`src/rtl/bolme_pkg.sv`:
```
// Shared encodings and helpers for the parametrised integer divider.
// The two's-complement helper works at MAX_XLEN width; callers cast down to their XLEN.
package bolme_pkg;

  localparam int MAX_XLEN = 64;

  typedef enum logic [1:0] {
    ISLEM_DIV  = 2'b00,
    ISLEM_DIVU = 2'b01,
    ISLEM_REM  = 2'b10,
    ISLEM_REMU = 2'b11
  } islem_e;

  typedef enum logic [1:0] {
    IDLE,
    CALC,
    FIX,
    DONE
  } state_e;

  // Conditional negate: yields |x| for a negative x, and -|x| when a sign is restored.
  function automatic logic [MAX_XLEN-1:0] tumle(input logic [MAX_XLEN-1:0] deger,
                                                input logic                etkin);
    return etkin ? (~deger + MAX_XLEN'(1)) : deger;
  endfunction

  function automatic logic is_rem(input islem_e op);
    return (op == ISLEM_REM) || (op == ISLEM_REMU);
  endfunction

  function automatic logic is_signed_op(input islem_e op);
    return (op == ISLEM_DIV) || (op == ISLEM_REM);
  endfunction

endpackage

```
`src/rtl/bolme_adimi.sv`:
```
// One restoring shift-subtract step on {remainder, quotient}; purely combinational.
module bolme_adimi #(
  parameter int XLEN = 32
) (
  input  logic [XLEN:0]   i_kalan,
  input  logic [XLEN-1:0] i_bolum,
  input  logic [XLEN-1:0] i_bolen,
  output logic [XLEN:0]   o_kalan,
  output logic [XLEN-1:0] o_bolum
);

  logic [XLEN+1:0] w_kaydir;
  logic [XLEN+1:0] w_fark;
  logic            w_borc;

  // The remainder stays below the divisor, so its top bit is always 0 here and
  // the shifted value fits in XLEN+1 bits; bit XLEN+1 of the difference is the borrow.
  assign w_kaydir = {i_kalan, i_bolum[XLEN-1]};
  assign w_fark   = w_kaydir - {2'b00, i_bolen};
  assign w_borc   = w_fark[XLEN+1];

  assign o_kalan = w_borc ? w_kaydir[XLEN:0] : w_fark[XLEN:0];
  assign o_bolum = {i_bolum[XLEN-2:0], ~w_borc};

endmodule

```
`src/rtl/bolme_birimi_param.sv`:
```
// Multi-cycle RISC-V M divider (DIV/DIVU/REM/REMU), ADIM_BIT quotient bits per cycle.
// Divide-by-zero and signed overflow bypass the iteration and resolve in FIX.
module bolme_birimi_param
  import bolme_pkg::*;
#(
  parameter int XLEN     = 32,
  parameter int ADIM_BIT = 1
) (
  input  logic            clk_i,
  input  logic            rst_ni,
  input  logic            basla_i,
  input  logic [1:0]      islem_i,
  input  logic [XLEN-1:0] bolunen_i,
  input  logic [XLEN-1:0] bolen_i,
  input  logic            iptal_i,
  output logic [XLEN-1:0] sonuc_o,
  output logic            bitti_o,
  output logic            mesgul_o
);

  localparam int N     = XLEN / ADIM_BIT;
  localparam int CNT_W = (N > 1) ? $clog2(N) : 1;
  localparam logic [XLEN-1:0] MIN_DEGER = {1'b1, {(XLEN-1){1'b0}}};

  state_e            r_state;
  islem_e            r_islem;
  logic [XLEN:0]     r_kalan;
  logic [XLEN-1:0]   r_bolum;
  logic [XLEN-1:0]   r_bolen;
  logic [CNT_W-1:0]  r_sayac;
  logic              r_neg_bolum;
  logic              r_neg_kalan;
  logic              r_ozel;
  logic              r_sifir;
  logic [XLEN-1:0]   r_sonuc;
  logic              r_bitti;
  logic              r_mesgul;

  // Start-side operand decode.
  islem_e            w_islem;
  logic              w_isaretli;
  logic              w_a_neg;
  logic              w_b_neg;
  logic [XLEN-1:0]   w_a_abs;
  logic [XLEN-1:0]   w_b_abs;
  logic              w_sifir;
  logic              w_tasma;
  logic [XLEN-1:0]   w_sonuc;

  assign w_islem    = islem_e'(islem_i);
  assign w_isaretli = is_signed_op(w_islem);
  assign w_a_neg    = w_isaretli & bolunen_i[XLEN-1];
  assign w_b_neg    = w_isaretli & bolen_i[XLEN-1];
  assign w_a_abs    = XLEN'(tumle(MAX_XLEN'(bolunen_i), w_a_neg));
  assign w_b_abs    = XLEN'(tumle(MAX_XLEN'(bolen_i), w_b_neg));
  assign w_sifir    = (bolen_i == '0);
  assign w_tasma    = w_isaretli && (bolunen_i == MIN_DEGER) && (&bolen_i);

  // Step chain: ADIM_BIT restoring steps resolved combinationally each CALC cycle.
  logic [XLEN:0]   w_kalan [ADIM_BIT+1];
  logic [XLEN-1:0] w_bolum [ADIM_BIT+1];

  assign w_kalan[0] = r_kalan;
  assign w_bolum[0] = r_bolum;

  for (genvar g = 0; g < ADIM_BIT; g++) begin : g_adim
    bolme_adimi #(.XLEN(XLEN)) u_adim (
      .i_kalan (w_kalan[g]),
      .i_bolum (w_bolum[g]),
      .i_bolen (r_bolen),
      .o_kalan (w_kalan[g+1]),
      .o_bolum (w_bolum[g+1])
    );
  end

  always_comb begin
    // NOTE: default first so every path assigns w_sonuc; a missing else would infer a latch.
    w_sonuc = '0;
    if (r_ozel) begin
      if (r_sifir) w_sonuc = is_rem(r_islem) ? r_bolum : '1;
      else         w_sonuc = is_rem(r_islem) ? '0 : MIN_DEGER;
    end else if (is_rem(r_islem)) begin
      w_sonuc = XLEN'(tumle(MAX_XLEN'(r_kalan[XLEN-1:0]), r_neg_kalan));
    end else begin
      w_sonuc = XLEN'(tumle(MAX_XLEN'(r_bolum), r_neg_bolum));
    end
  end

  // NOTE: state updates use <= so every register samples the pre-edge values of the others.
  always_ff @(posedge clk_i or negedge rst_ni) begin
    if (!rst_ni) begin
      // NOTE: all registers here are plain flops (no memory arrays), so each one is cleared.
      r_state     <= IDLE;
      r_islem     <= ISLEM_DIV;
      r_kalan     <= '0;
      r_bolum     <= '0;
      r_bolen     <= '0;
      r_sayac     <= '0;
      r_neg_bolum <= 1'b0;
      r_neg_kalan <= 1'b0;
      r_ozel      <= 1'b0;
      r_sifir     <= 1'b0;
      r_sonuc     <= '0;
      r_bitti     <= 1'b0;
      r_mesgul    <= 1'b0;
    end else begin
      r_bitti <= 1'b0;
      unique case (r_state)
        IDLE, DONE: begin
          if (basla_i) begin
            r_islem     <= w_islem;
            r_bolen     <= w_b_abs;
            r_kalan     <= '0;
            r_sayac     <= CNT_W'(N - 1);
            r_neg_bolum <= w_a_neg ^ w_b_neg;
            r_neg_kalan <= w_a_neg;
            r_mesgul    <= 1'b1;
            if (w_sifir || w_tasma) begin
              // The raw dividend is parked in the quotient register for the REM-by-zero result.
              r_state <= FIX;
              r_ozel  <= 1'b1;
              r_sifir <= w_sifir;
              r_bolum <= bolunen_i;
            end else begin
              r_state <= CALC;
              r_ozel  <= 1'b0;
              r_sifir <= 1'b0;
              r_bolum <= w_a_abs;
            end
          end else begin
            r_state <= IDLE;
          end
        end
        CALC: begin
          if (iptal_i) begin
            r_state  <= IDLE;
            r_mesgul <= 1'b0;
          end else begin
            r_kalan <= w_kalan[ADIM_BIT];
            r_bolum <= w_bolum[ADIM_BIT];
            if (r_sayac == '0) r_state <= FIX;
            else               r_sayac <= r_sayac - CNT_W'(1);
          end
        end
        FIX: begin
          r_mesgul <= 1'b0;
          if (iptal_i) begin
            r_state <= IDLE;
          end else begin
            r_sonuc <= w_sonuc;
            r_bitti <= 1'b1;
            r_state <= DONE;
          end
        end
        default: r_state <= IDLE;
      endcase
    end
  end

  assign sonuc_o  = r_sonuc;
  assign bitti_o  = r_bitti;
  assign mesgul_o = r_mesgul;

endmodule
```
`config.mk`:
```
export PLATFORM = ihp-sg13g2
export DESIGN_NAME = bolme_birimi_param
export DESIGN_NICKNAME = d
export VERILOG_FILES = /design/src/rtl/bolme_pkg.sv /design/src/rtl/bolme_adimi.sv /design/src/rtl/bolme_birimi_param.sv
export SDC_FILE = /design/constraint.sdc
export NUM_CORES = 1
export LEC_CHECK = 0
export BUFFER_PORTS_ARGS = -buffer_cell sg13g2_buf_4
export CAP_MARGIN = 20
export CORE_ASPECT_RATIO = 1.75
export CORE_MARGIN = 20
export CORE_UTILIZATION = 30
export DETAILED_ROUTE_END_ITERATION = 10
export HOLD_SLACK_MARGIN = 0.03
export PLACE_DENSITY = 0.49
export REMOVE_ABC_BUFFERS = 1
export SLEW_MARGIN = 15
export SYNTH_ARGS = -nofsm -noshare
export SYNTH_HDL_FRONTEND = slang
export SYNTH_SLANG_ARGS = --single-unit
```
`constraint.sdc`:
```
create_clock -name clk_i -period 2.85 [get_ports clk_i]
set_clock_uncertainty 0.05 [all_clocks]
set_input_delay 0.57 -clock clk_i [delete_from_list [all_inputs] [get_ports clk_i]]
set_output_delay 0.57 -clock clk_i [all_outputs]
set_load 0.02 [all_outputs]
```
* After elaboration in Yosys (flattened, before gate mapping) *
Cells that the tools add are included.

word-level totals
  register bits = 144
  bits of input ports = 70
  output and inout port bits = 34

cells by class
  mux-type cells = 34
  $add $sub $neg = 6
  bitwise logic cells = 9
  equality and inequality tests = 12
  reduce and logical (&&, ||, !) cells = 17

operators by type and width
  cell                                              count
  2-to-1 mux 32 bit                                 12
  adder 32 x 1 -> 32 bit, second input constant     4
  NOT 32 bit                                        4
  2-to-1 mux 33 bit                                 3
  one-hot mux 33 bit (2 select lines)               1
  one-hot mux 32 bit (2 select lines)               1
  subtractor 34 x 32 -> 34 bit                      1
  equality test 32 bit, second input constant       1
  zero test 32 bit                                  1
  AND reduction 32 bit                              1
  2-to-1 mux 5 bit                                  3
  equality test 2 bit, second input constant        5
  2-to-1 mux 2 bit                                  5
  one-hot mux 5 bit (2 select lines)                1
  != test 2 bit, second input constant              4
  2-to-1 mux 1 bit                                  6
  one-hot mux 2 bit (3 select lines)                1
  AND reduction 2 bit                               3
  zero test 5 bit                                   1
  subtractor 5 x 1 -> 5 bit, second input constant  1
  zero test 2 bit                                   2
  AND reduction 4 bit                               1
  logical OR 1 bit                                  3
  != test 3 bit, second input constant              1
  9 further kinds                                   12

* Longest topological paths before layout *
Gate-level depths: netlist of run 1.

  word-level depth = 8
  gate-level depth with buffers = 17
  depth with buffers taken out = 12

* Modules after synthesis *
From an unflattened synthesis of run 1, not the netlist that was laid out.

unflattened totals
  cells, all modules = 1682
  area total of the unflattened synthesis = 22063.9 µm²

by module, submodules not included
  module              times used  area each (µm²)  cells an instance  seq. area each (µm²)
  bolme_birimi_param  1           17930.9          1289               7005.4
  bolme_adimi         1           4133.0           393                0.0

* Least setup slack after synthesis of run 1 *
No wires, ideal clock.

  path type = in2reg
  from = input port bolen_i[0]
  to = register r_bolum[25]
  required time = 2.674 ns
  arrival = 2.669 ns
  path buffers = 5
  setup time = 0.126 ns
  setup slack = 0.005 ns
  stages on the path = 17
  cell sequence = buf_8 or4_2 or4_1 nor4_2 and4_2 nand3b_1 buf_4 or3_2 nor4_2 a22oi_1 buf_4 and2_2 buf_8 buf_16 o21ai_1 xor2_1 o21ai_1

between the ends
  word-level cells in the longest chain between the ends = 6
  elaborated cells on any way between the ends = 7
  classes of those cells = 3 x mux; 4 x reduce/logical

RTL lines
  element                                RTL line                   text
  start: declaration                     bolme_birimi_param.sv:14   input logic [XLEN-1:0] bolen_i,
  AND reduction 32 bit                   bolme_birimi_param.sv:57   assign w_tasma = w_isaretli && (bolunen_i == MIN_DEGER) && (&bolen_i);
  logical AND 1 bit                      bolme_birimi_param.sv:57
  logical OR 1 bit *                     bolme_birimi_param.sv:118  if (w_sifir || w_tasma) begin
  2-to-1 mux 32 bit *                    bolme_birimi_param.sv:118
  2-to-1 mux 32 bit *                    bolme_birimi_param.sv:110  if (basla_i) begin
  one-hot mux 32 bit (2 select lines) *  bolme_birimi_param.sv:108  unique case (r_state)
  end signal: assignment                 bolme_birimi_param.sv:123  r_bolum <= bolunen_i;
  end signal: assignment                 bolme_birimi_param.sv:128  r_bolum <= w_a_abs;
  end signal: assignment                 bolme_birimi_param.sv:140  r_bolum <= w_bolum[ADIM_BIT];
  end: declaration                       bolme_birimi_param.sv:28   logic [XLEN-1:0] r_bolum;

Mark *: on every way between the ends. The rest lies on a longest branch, timed or not. The select of a mux whose other input is x is not followed.
A chain may end at the register's enable or synchronous reset.

* Final worst setup path of run 1 *
  from = register r_bolum[31]
  to = register r_kalan[4]

between the ends
  word-level cells in the longest chain between the ends = 4

RTL lines
  element                              RTL line                   text
  subtractor 34 x 32 -> 34 bit         bolme_adimi.sv:19          assign w_fark = w_kaydir - {2'b00, i_bolen};
  2-to-1 mux 33 bit                    bolme_adimi.sv:22          assign o_kalan = w_borc ? w_kaydir[XLEN:0] : w_fark[XLEN:0];
  2-to-1 mux 33 bit                    bolme_birimi_param.sv:135  if (iptal_i) begin
  one-hot mux 33 bit (2 select lines)  bolme_birimi_param.sv:108
  end signal: assignment               bolme_birimi_param.sv:139  r_kalan <= w_kalan[ADIM_BIT];
  end: declaration                     bolme_birimi_param.sv:27   logic [XLEN:0] r_kalan;

Every way passes these cells. The select of a mux whose other input is x is not followed.

==> run summary, run 1 <==
Traced cell by cell, the critical path runs through nand2b_1 -> o21ai_1 -> a221oi_1 -> nand4_1 -> nand4_1 -> nand4_1 -> buf_1 -> a221oi_1 -> or4_1 -> a21o_1 -> buf_8 -> buf_8 -> nand4_1 -> xnor2_1 -> a21o_1. The area of the placeable core came out at 66800 um2. The number of clock sinks came out at 143. For this run, the register share of the synthesized area comes to 34.5%. The number of detailed-route iterations in the first pass came out at 5. The share of cells above drive strength 1 came out at 11.7%. The number of input and output port buffers inserted is 103.

Setup violations remaining at the end of the flow were counted as 0. The tightest min-delay check is of the flop to flop type. After detailed routing, the average wire length per cell comes to 30.0 um. The hold-critical path depth is 2. Clock tree synthesis selected as its root buffer the cell sg13g2_buf_16. The cts-stage hold buffer count is 0.

The starting density of the core came out at 30.4%. The cell at the slowest stage of the critical path is sg13g2_a221oi_1. After detailed routing, no signal wire sits above Metal4.

The sequential cell area is 7010 um2. The max-fanout violation count came out at 1. The placement-stage worst setup slack came out at -0.0334 ns. The die width came out at 237 um. The setup total negative slack came out at 0 ns.

The flow inserted 0 tap cells. STA classifies the critical path startpoint as a flop. Entering global routing, the biggest net connects 17 pins. Synthesis inferred 143 register bits. The smallest setup slack after layout came out at 0.200 ns.

The final worst-path cycle share came out at 93.0%. The overall overflow remaining after global route came out at 0. The synthesis-to-layout area growth is 20.6%. The DRC violations left came out at 0. The total number of nets in the final design came out at 1782. The total inserted antenna cells came out at 0. The final reports fail on fanout limit. The run finished, with violations left.

After detailed routing, the wire length on Metal2 is 28100 um. Counting along the longest clock path gives a buffer depth of 3. The largest driver fanout on the critical path is 8.

The length of routed Metal4 wiring is 2250 um. Detailed placement ended at an HPWL of 42800 um. Setup repair after global routing could not meet its margin everywhere.

The cell count of the worst reg-to-reg path is 15. In this run, the number of DRC markers left after iteration 0 of detailed routing was 637. The total power divided by cell area came out at 573 nW/um2. The data required time at the worst endpoint came out at 2.98 ns. The initial antenna violation count is 0. The total length of routed wires came out at 51800 um. The worst path needs 2.65 ns of the cycle, external delays included. The row count is 90. The worst-case headroom to the max-slew limit is 77.9%.

The worst voltage drop across the vdd grid is 23.4 mV. In this run the static leakage power is 2.78 uW. The number of H-tree levels came out at 5.

The number of global-route vias before repair came out at 11.2k. In this design, the critical path's most frequently occurring cell is sg13g2_nand4_1. Max-cap violations in this run came to 0. The global placer's final weighted congestion is 0.518. The global router's overall resource usage is 7.61%.

Data arrives at the worst endpoint at 2.78 ns. The cell area after synthesis is 20300 um2. Summing all multi-input logic gate instances after layout gives 11700 um2. The maximum clock rate is 377 MHz. The post-CTS clock slew at the launch and capture registers of the worst setup and hold paths came out at 0.02 ns. After filler insertion, the fill cell instance count of the layout stands at 4391.

The first global-routing pass estimated 78800 um of wire. The worst setup path is captured at a flop. For this design the top-level I/O count stands at 104. Dividing the synthesized area by the synthesized cell count gives 13.5 um2. Detailed routing inserted a total of 11.1k vias. After synthesis, the netlist uses 40 different library cells.

The final-report hold violation count came to 0. The final count of pins violating max slew is 0. The latest clock arrival within the worst-skew pair came out at 0.30 ns. The cell count after synthesis came out at 1503. The peak per-stage delay on the critical path came out at 0.26 ns. The type of the setup path with the least slack is flop to flop. TritonCTS built the clock tree. The slew at the pin with the worst max-slew slack is 0.554 ns. The yosys synthesis warning count is 1. The per-cell via count in the routed design is 6.46. The vertical die dimension came out at 384 um.

The total Metal3 wirelength after detailed routing is 21500 um. The number of buffers inserted during clock tree synthesis is 49. The full die area came out at 90900 um2. The detail route stage leaves a number of antenna-violating nets equal to 0.
[synth_stat cells (all sizes together)]
cell type / count / area share, %
a21o: 48 / 3.0
a21oi: 107 / 4.8
a221oi: 29 / 2.1
a22oi: 16 / 0.86
and2: 25 / 1.1
and3: 23 / 1.4
and4: 4 / 0.29
buf: 146 / 6.2
dfrbpq: 143 / 35
inv: 70 / 1.9
mux2: 4 / 0.37
nand2: 148 / 5.3
nand2b: 49 / 2.2
nand3: 67 / 3.0
nand3b: 13 / 0.81
nand4: 28 / 1.5
nor2: 79 / 2.8
nor2b: 39 / 1.8
nor3: 54 / 2.4
nor4: 32 / 2.0
o21ai: 181 / 8.1
or2: 20 / 0.90
or3: 9 / 0.57
or4: 18 / 1.3
xnor2: 103 / 7.4
xor2: 48 / 3.4
[stage by stage]
step	power (uW)	std cells	hold WS (ns)	utilization, %	instance area, um2
2_1_floorplan	8400	1357	0.212	-	19000
3_3_place_gp	10500	1657	0.224	33.1	22100
3_5_place_dp	10600	1657	0.228	33.1	22100
4_1_cts	14000	1721	0.233	36.6	24400
5_1_grt	15000	1725	0.249	36.6	24500
6_report	14000	1725	0.232	36.6	24500
[registers in the layout, summed over array words and instances (netlist names)]
| name | count |
|---|---|
| r_neg_kalan | 1 |
| r_ozel | 1 |
| r_state | 2 |
| r_bolen | 32 |
| r_bolum | 32 |
| sonuc_o | 32 |
| r_sayac | 5 |
| r_kalan | 33 |
| bitti_o | 1 |
| mesgul_o | 1 |
| r_neg_bolum | 1 |
| r_sifir | 1 |
| r_islem | 1 |
[metal layers]
layer | global-route usage [%] | vias up
Metal3 | 11.3 | 326
Metal4 | 0.221 | 0
Metal5 | 0 | -
Metal1 | - | 5709
Metal2 | 19.7 | 5104
[cell usage in the layout, fill, tap and decap left out, types with 48 or more instances in the layout]
| cell | n |
|---|---|
| sg13g2_o21ai_1 | 181 |
| sg13g2_buf_1 | 168 |
| sg13g2_nand2_1 | 147 |
| sg13g2_dfrbpq_1 | 143 |
| sg13g2_buf_4 | 109 |
| sg13g2_a21oi_1 | 107 |
| sg13g2_xnor2_1 | 103 |
| sg13g2_inv_1 | 84 |
| sg13g2_nor2_1 | 79 |
| sg13g2_nand3_1 | 67 |
| sg13g2_nor3_1 | 54 |
| sg13g2_nand2b_1 | 49 |
| sg13g2_buf_16 | 49 |
| sg13g2_xor2_1 | 48 |
| sg13g2_a21o_1 | 48 |
[path summary, 6_finish.rpt]
| path | startpoint | to | slack, ns |
|---|---|---|---|
| worst max-delay path | r_bolum[31] | r_kalan[4] | 0.20 |
| worst min-delay path | r_kalan[16] | r_kalan[16] | 0.23 |
| worst max register to register | r_bolum[31] | r_kalan[4] | 0.20 |
| worst min register to register | r_kalan[16] | r_kalan[16] | 0.23 |
| max in group asynchronous | rst_ni | sonuc_o[0] | 1.63 |
| min in group asynchronous | rst_ni | mesgul_o | 0.46 |
[repair_timing]
action | CTS | global route
resized for setup | 0 | 2
setup buffers | 0 | 4
hold endpoints to repair | 0 | 0
setup endpoints to repair | 0 | 20
[final cells by class]
cell class / count / share of cell area, %
flip-flops and latches: 143 / 28.6
repair buffers: 304 / 12.7
clock buffers: 49 / 9.08
multi-input cells: 1144 / 47.7
inverters: 70 / 1.56
clock inverters: 15 / 0.334
[cell families (layout without fill, tap and decap cells)]
logic type	count (synthesis)	count (layout)	share of synthesized area [%]
flip-flops	143	143	34.5
AND/OR/NAND/NOR	608	608	27.4
buffers and inverters	216	438	8.09
XOR/XNOR	151	151	10.8
AO/OA/AOI/OAI	381	381	18.8
multiplexers	4	4	0.366
[critical path, delay by kind of cell, from the launching register on]
family	cells	cell delay, ns
simple gates	6	0.94
compound gates	5	0.83
buf+inv	3	0.32
flops	1	0.25
xor+xnor	1	0.12
[power breakdown]
part / switching [uW] / internal, uW / total (uW)
clock network: 909 / 2500 / 3410
registers: 642 / 3940 / 4580
logic: 3480 / 2540 / 6020
Note: power is estimated with default switching activity, not from simulation.
==> run 2, diff against run 1 <==
CORE_UTILIZATION = 55   (was 30)
PLACE_DENSITY = 0.8   (was 0.49)
==> run summary, run 2 (synthesized netlist as in run 1, its figures left out) <==
The flow ran to the end, but the final reports show violations. The final reports fail on fanout limit. Across the VDD grid, the largest voltage drop is 13.8 mV.

The leakage power summed over all cells is 0.942 uW. For this run, design rule violations remaining after detail routing come to 0. The die covers 54500 um2.

The worst-case headroom to the max-slew limit is 80.2%. The global placer's final weighted congestion is 0.515. The top cell types in the final layout, fill and taps aside, are 181 x sg13g2_o21ai_1, 149 x sg13g2_buf_1, 147 x sg13g2_nand2_1.

Across the run, the number of max-cap violations was 0. The critical path goes through or4_1 -> or4_1 -> or4_1 -> nor4_2 -> nor2_1 -> nor4_1 -> nand2_1 -> o21ai_1 -> or3_1 -> a21oi_1 -> a221oi_1 -> o21ai_1. The data arrival time of the critical path is 2.85 ns. The final count of pins violating max slew came out at 0. The path class of the tightest hold or removal check is flop to flop. In the global route stage, overall resource usage came out at 11.0%. The tree is rooted in a sg13g2_buf_8.

The worst setup path is captured at a flop. The global-route wire length before repair is 69400 um. The area of the placeable core came out at 36200 um2.

Clock-pin slew was measured on the worst setup and hold paths at 0.03 ns. The total number of nets in the final design came out at 1750. The maximum clock rate is 377 MHz. Counting flops per register, the top entry is r_kalan.

The starting density of the core came out at 56.1%. The later pin in the worst-skew pair is clocked with a latency of 0.38 ns. The slowest stage of the critical path is the sg13g2_nor4_1 cell. For the pin with the worst max-slew slack, the measured transition is 0.496 ns. The row count is 66.

The setup total negative slack is 0 ns. The number of input and output port buffers inserted came out at 103. Among cell families on the critical path, the largest total delay comes from simple AND/OR/NAND/NOR gates. The longest clock path from root to sink contains 3 buffers. The antenna violation net count after detailed routing is 0. Setup slack closes at 0.197 ns. The overall overflow remaining after global route came out at 0. The final worst-path cycle share came out at 93.1%.

The post-route netlist has 11.0% of its cells at a drive strength greater than 1. The critical path contains buffers and inverters numbering 0 combined. Across the placement rows, the number of tap cells is 0. The initial antenna violation count came out at 0.

The number of clock sinks came out at 143. The final number of setup-violating endpoints came out at 0. The shortest clock period the worst path allows after layout came out at 2.65 ns. The TritonCTS clock tree is done.

104 I/O pins were placed. The library cell used most frequently in the layout, excluding fill and tap cells, is sg13g2_o21ai_1. The number of detailed-route iterations in the first pass is 7. In this run the power density over the cells is 547 nW/um2. The type of the setup path with the least slack is flop to flop. The largest driver fanout on the critical path came out at 6. The final-report hold violation count is 0. The number of global-route vias before repair came out at 10.4k. Summed over all layers, the routed wires come to 44600 um. Using the TritonRoute via totals, the vias-per-cell ratio works out to 6.70.

Relative to the synthesized area, the layout overhead comes to 15.6%. For the worst setup path, the data required time is 3.05 ns. The number of H-tree levels came out at 5. The most frequent cell on the critical path is sg13g2_or4_1. The maximum number of pins on one net before global-route repair came out at 17. The max-fanout violation count came out at 1. Setup repair after global routing left no endpoint under its margin.

The vias after detailed routing is 11.4k. The total inserted antenna cells is 0. The HPWL after detailed placement is 35900 um. The category of the worst setup path launch point is a flop. In this run the vertical extent of the chip is 294 um. The die width is 185 um. The routed wirelength normalized by instance count is 26.4 um.

The number of buffers inserted during clock tree synthesis came out at 49. The largest single stage delay on the critical path is 0.34 ns. The flip-flop count of the largest register, all copies and words added came out at 33. OpenSTA, run right after detailed placement, puts the worst setup slack at -0.0193 ns.

The number of design-rule violations left by the first detailed-router iteration is 818.
-- run 2: what timing repair did --
item                       4_1_cts  5_1_grt
hold buffers                     0        0
gates resized for setup          0        1
setup endpoints to repair        0        4
setup buffers                    0        3
-- run 2: area by class of cell --
type,count,area [um2]
clock buffer,49,1500
sequential,143,7010
timing repair buffer,272,2840
clock inverter,15,81.6
fill,1859,12700
multi-input combinational,1144,11700
inverter,70,383
-- run 2: worst reg2reg max path, stage delays in order, from the launching register on --
cell	delay (ns)
sg13g2_dfrbpq_1	0.23
sg13g2_or4_1	0.28
sg13g2_or4_1	0.24
sg13g2_or4_1	0.28
sg13g2_nor4_2	0.19
sg13g2_nor2_1	0.13
sg13g2_nor4_1	0.34
sg13g2_nand2_1	0.21
sg13g2_o21ai_1	0.16
sg13g2_or3_1	0.11
sg13g2_a21oi_1	0.06
sg13g2_a221oi_1	0.13
sg13g2_o21ai_1	0.10
-- run 2: layer usage --
| metal | part of all wire (%) | routed length [um] | GRT usage (%) | vias up |
|---|---|---|---|---|
| Metal4 | 9.9 | 4430 | 1.05 | 9 |
| Metal3 | 39 | 17200 | 14.8 | 630 |
| Metal1 | - | - | - | 5646 |
| Metal5 | 0.15 | 69 | 0 | - |
| Metal2 | 51 | 22900 | 29.8 | 5065 |
-- run 2: worst paths after layout --
check                           slack (ns)     endpoint         from  cells past startpoint
worst max-delay path                  0.20  sonuc_o[30]   r_bolum[2]                     12
max in group asynchronous             1.60   sonuc_o[5]       rst_ni                      4
min in group asynchronous             0.52  r_bolen[22]       rst_ni                      2
worst min-delay path                  0.23  sonuc_o[21]  sonuc_o[21]                      2
worst min register to register        0.23  sonuc_o[21]  sonuc_o[21]                      2
worst max register to register        0.20  sonuc_o[30]   r_bolum[2]                     12
-- run 2: where the power goes --
| group | internal (uW) | switching (uW) |
|---|---|---|
| Clock | 1680 | 745 |
| Combinational | 2480 | 3360 |
| Sequential | 3940 | 639 |
-- run 2: per-stage QoR --
| step | power [uW] | utilization [%] | hold slack (ns) | instances | area [um2] |
|---|---|---|---|---|---|
| floorplan | 8400 | - | 0.212 | 1357 | 19000 |
| global placement | 10000 | 60.4 | 0.221 | 1626 | 21900 |
| detailed placement | 10200 | 60.4 | 0.228 | 1626 | 21900 |
| CTS | 12700 | 64.8 | 0.236 | 1690 | 23400 |
| global route | 13600 | 64.9 | 0.251 | 1693 | 23500 |
| finish | 12800 | 64.9 | 0.233 | 1693 | 23500 |
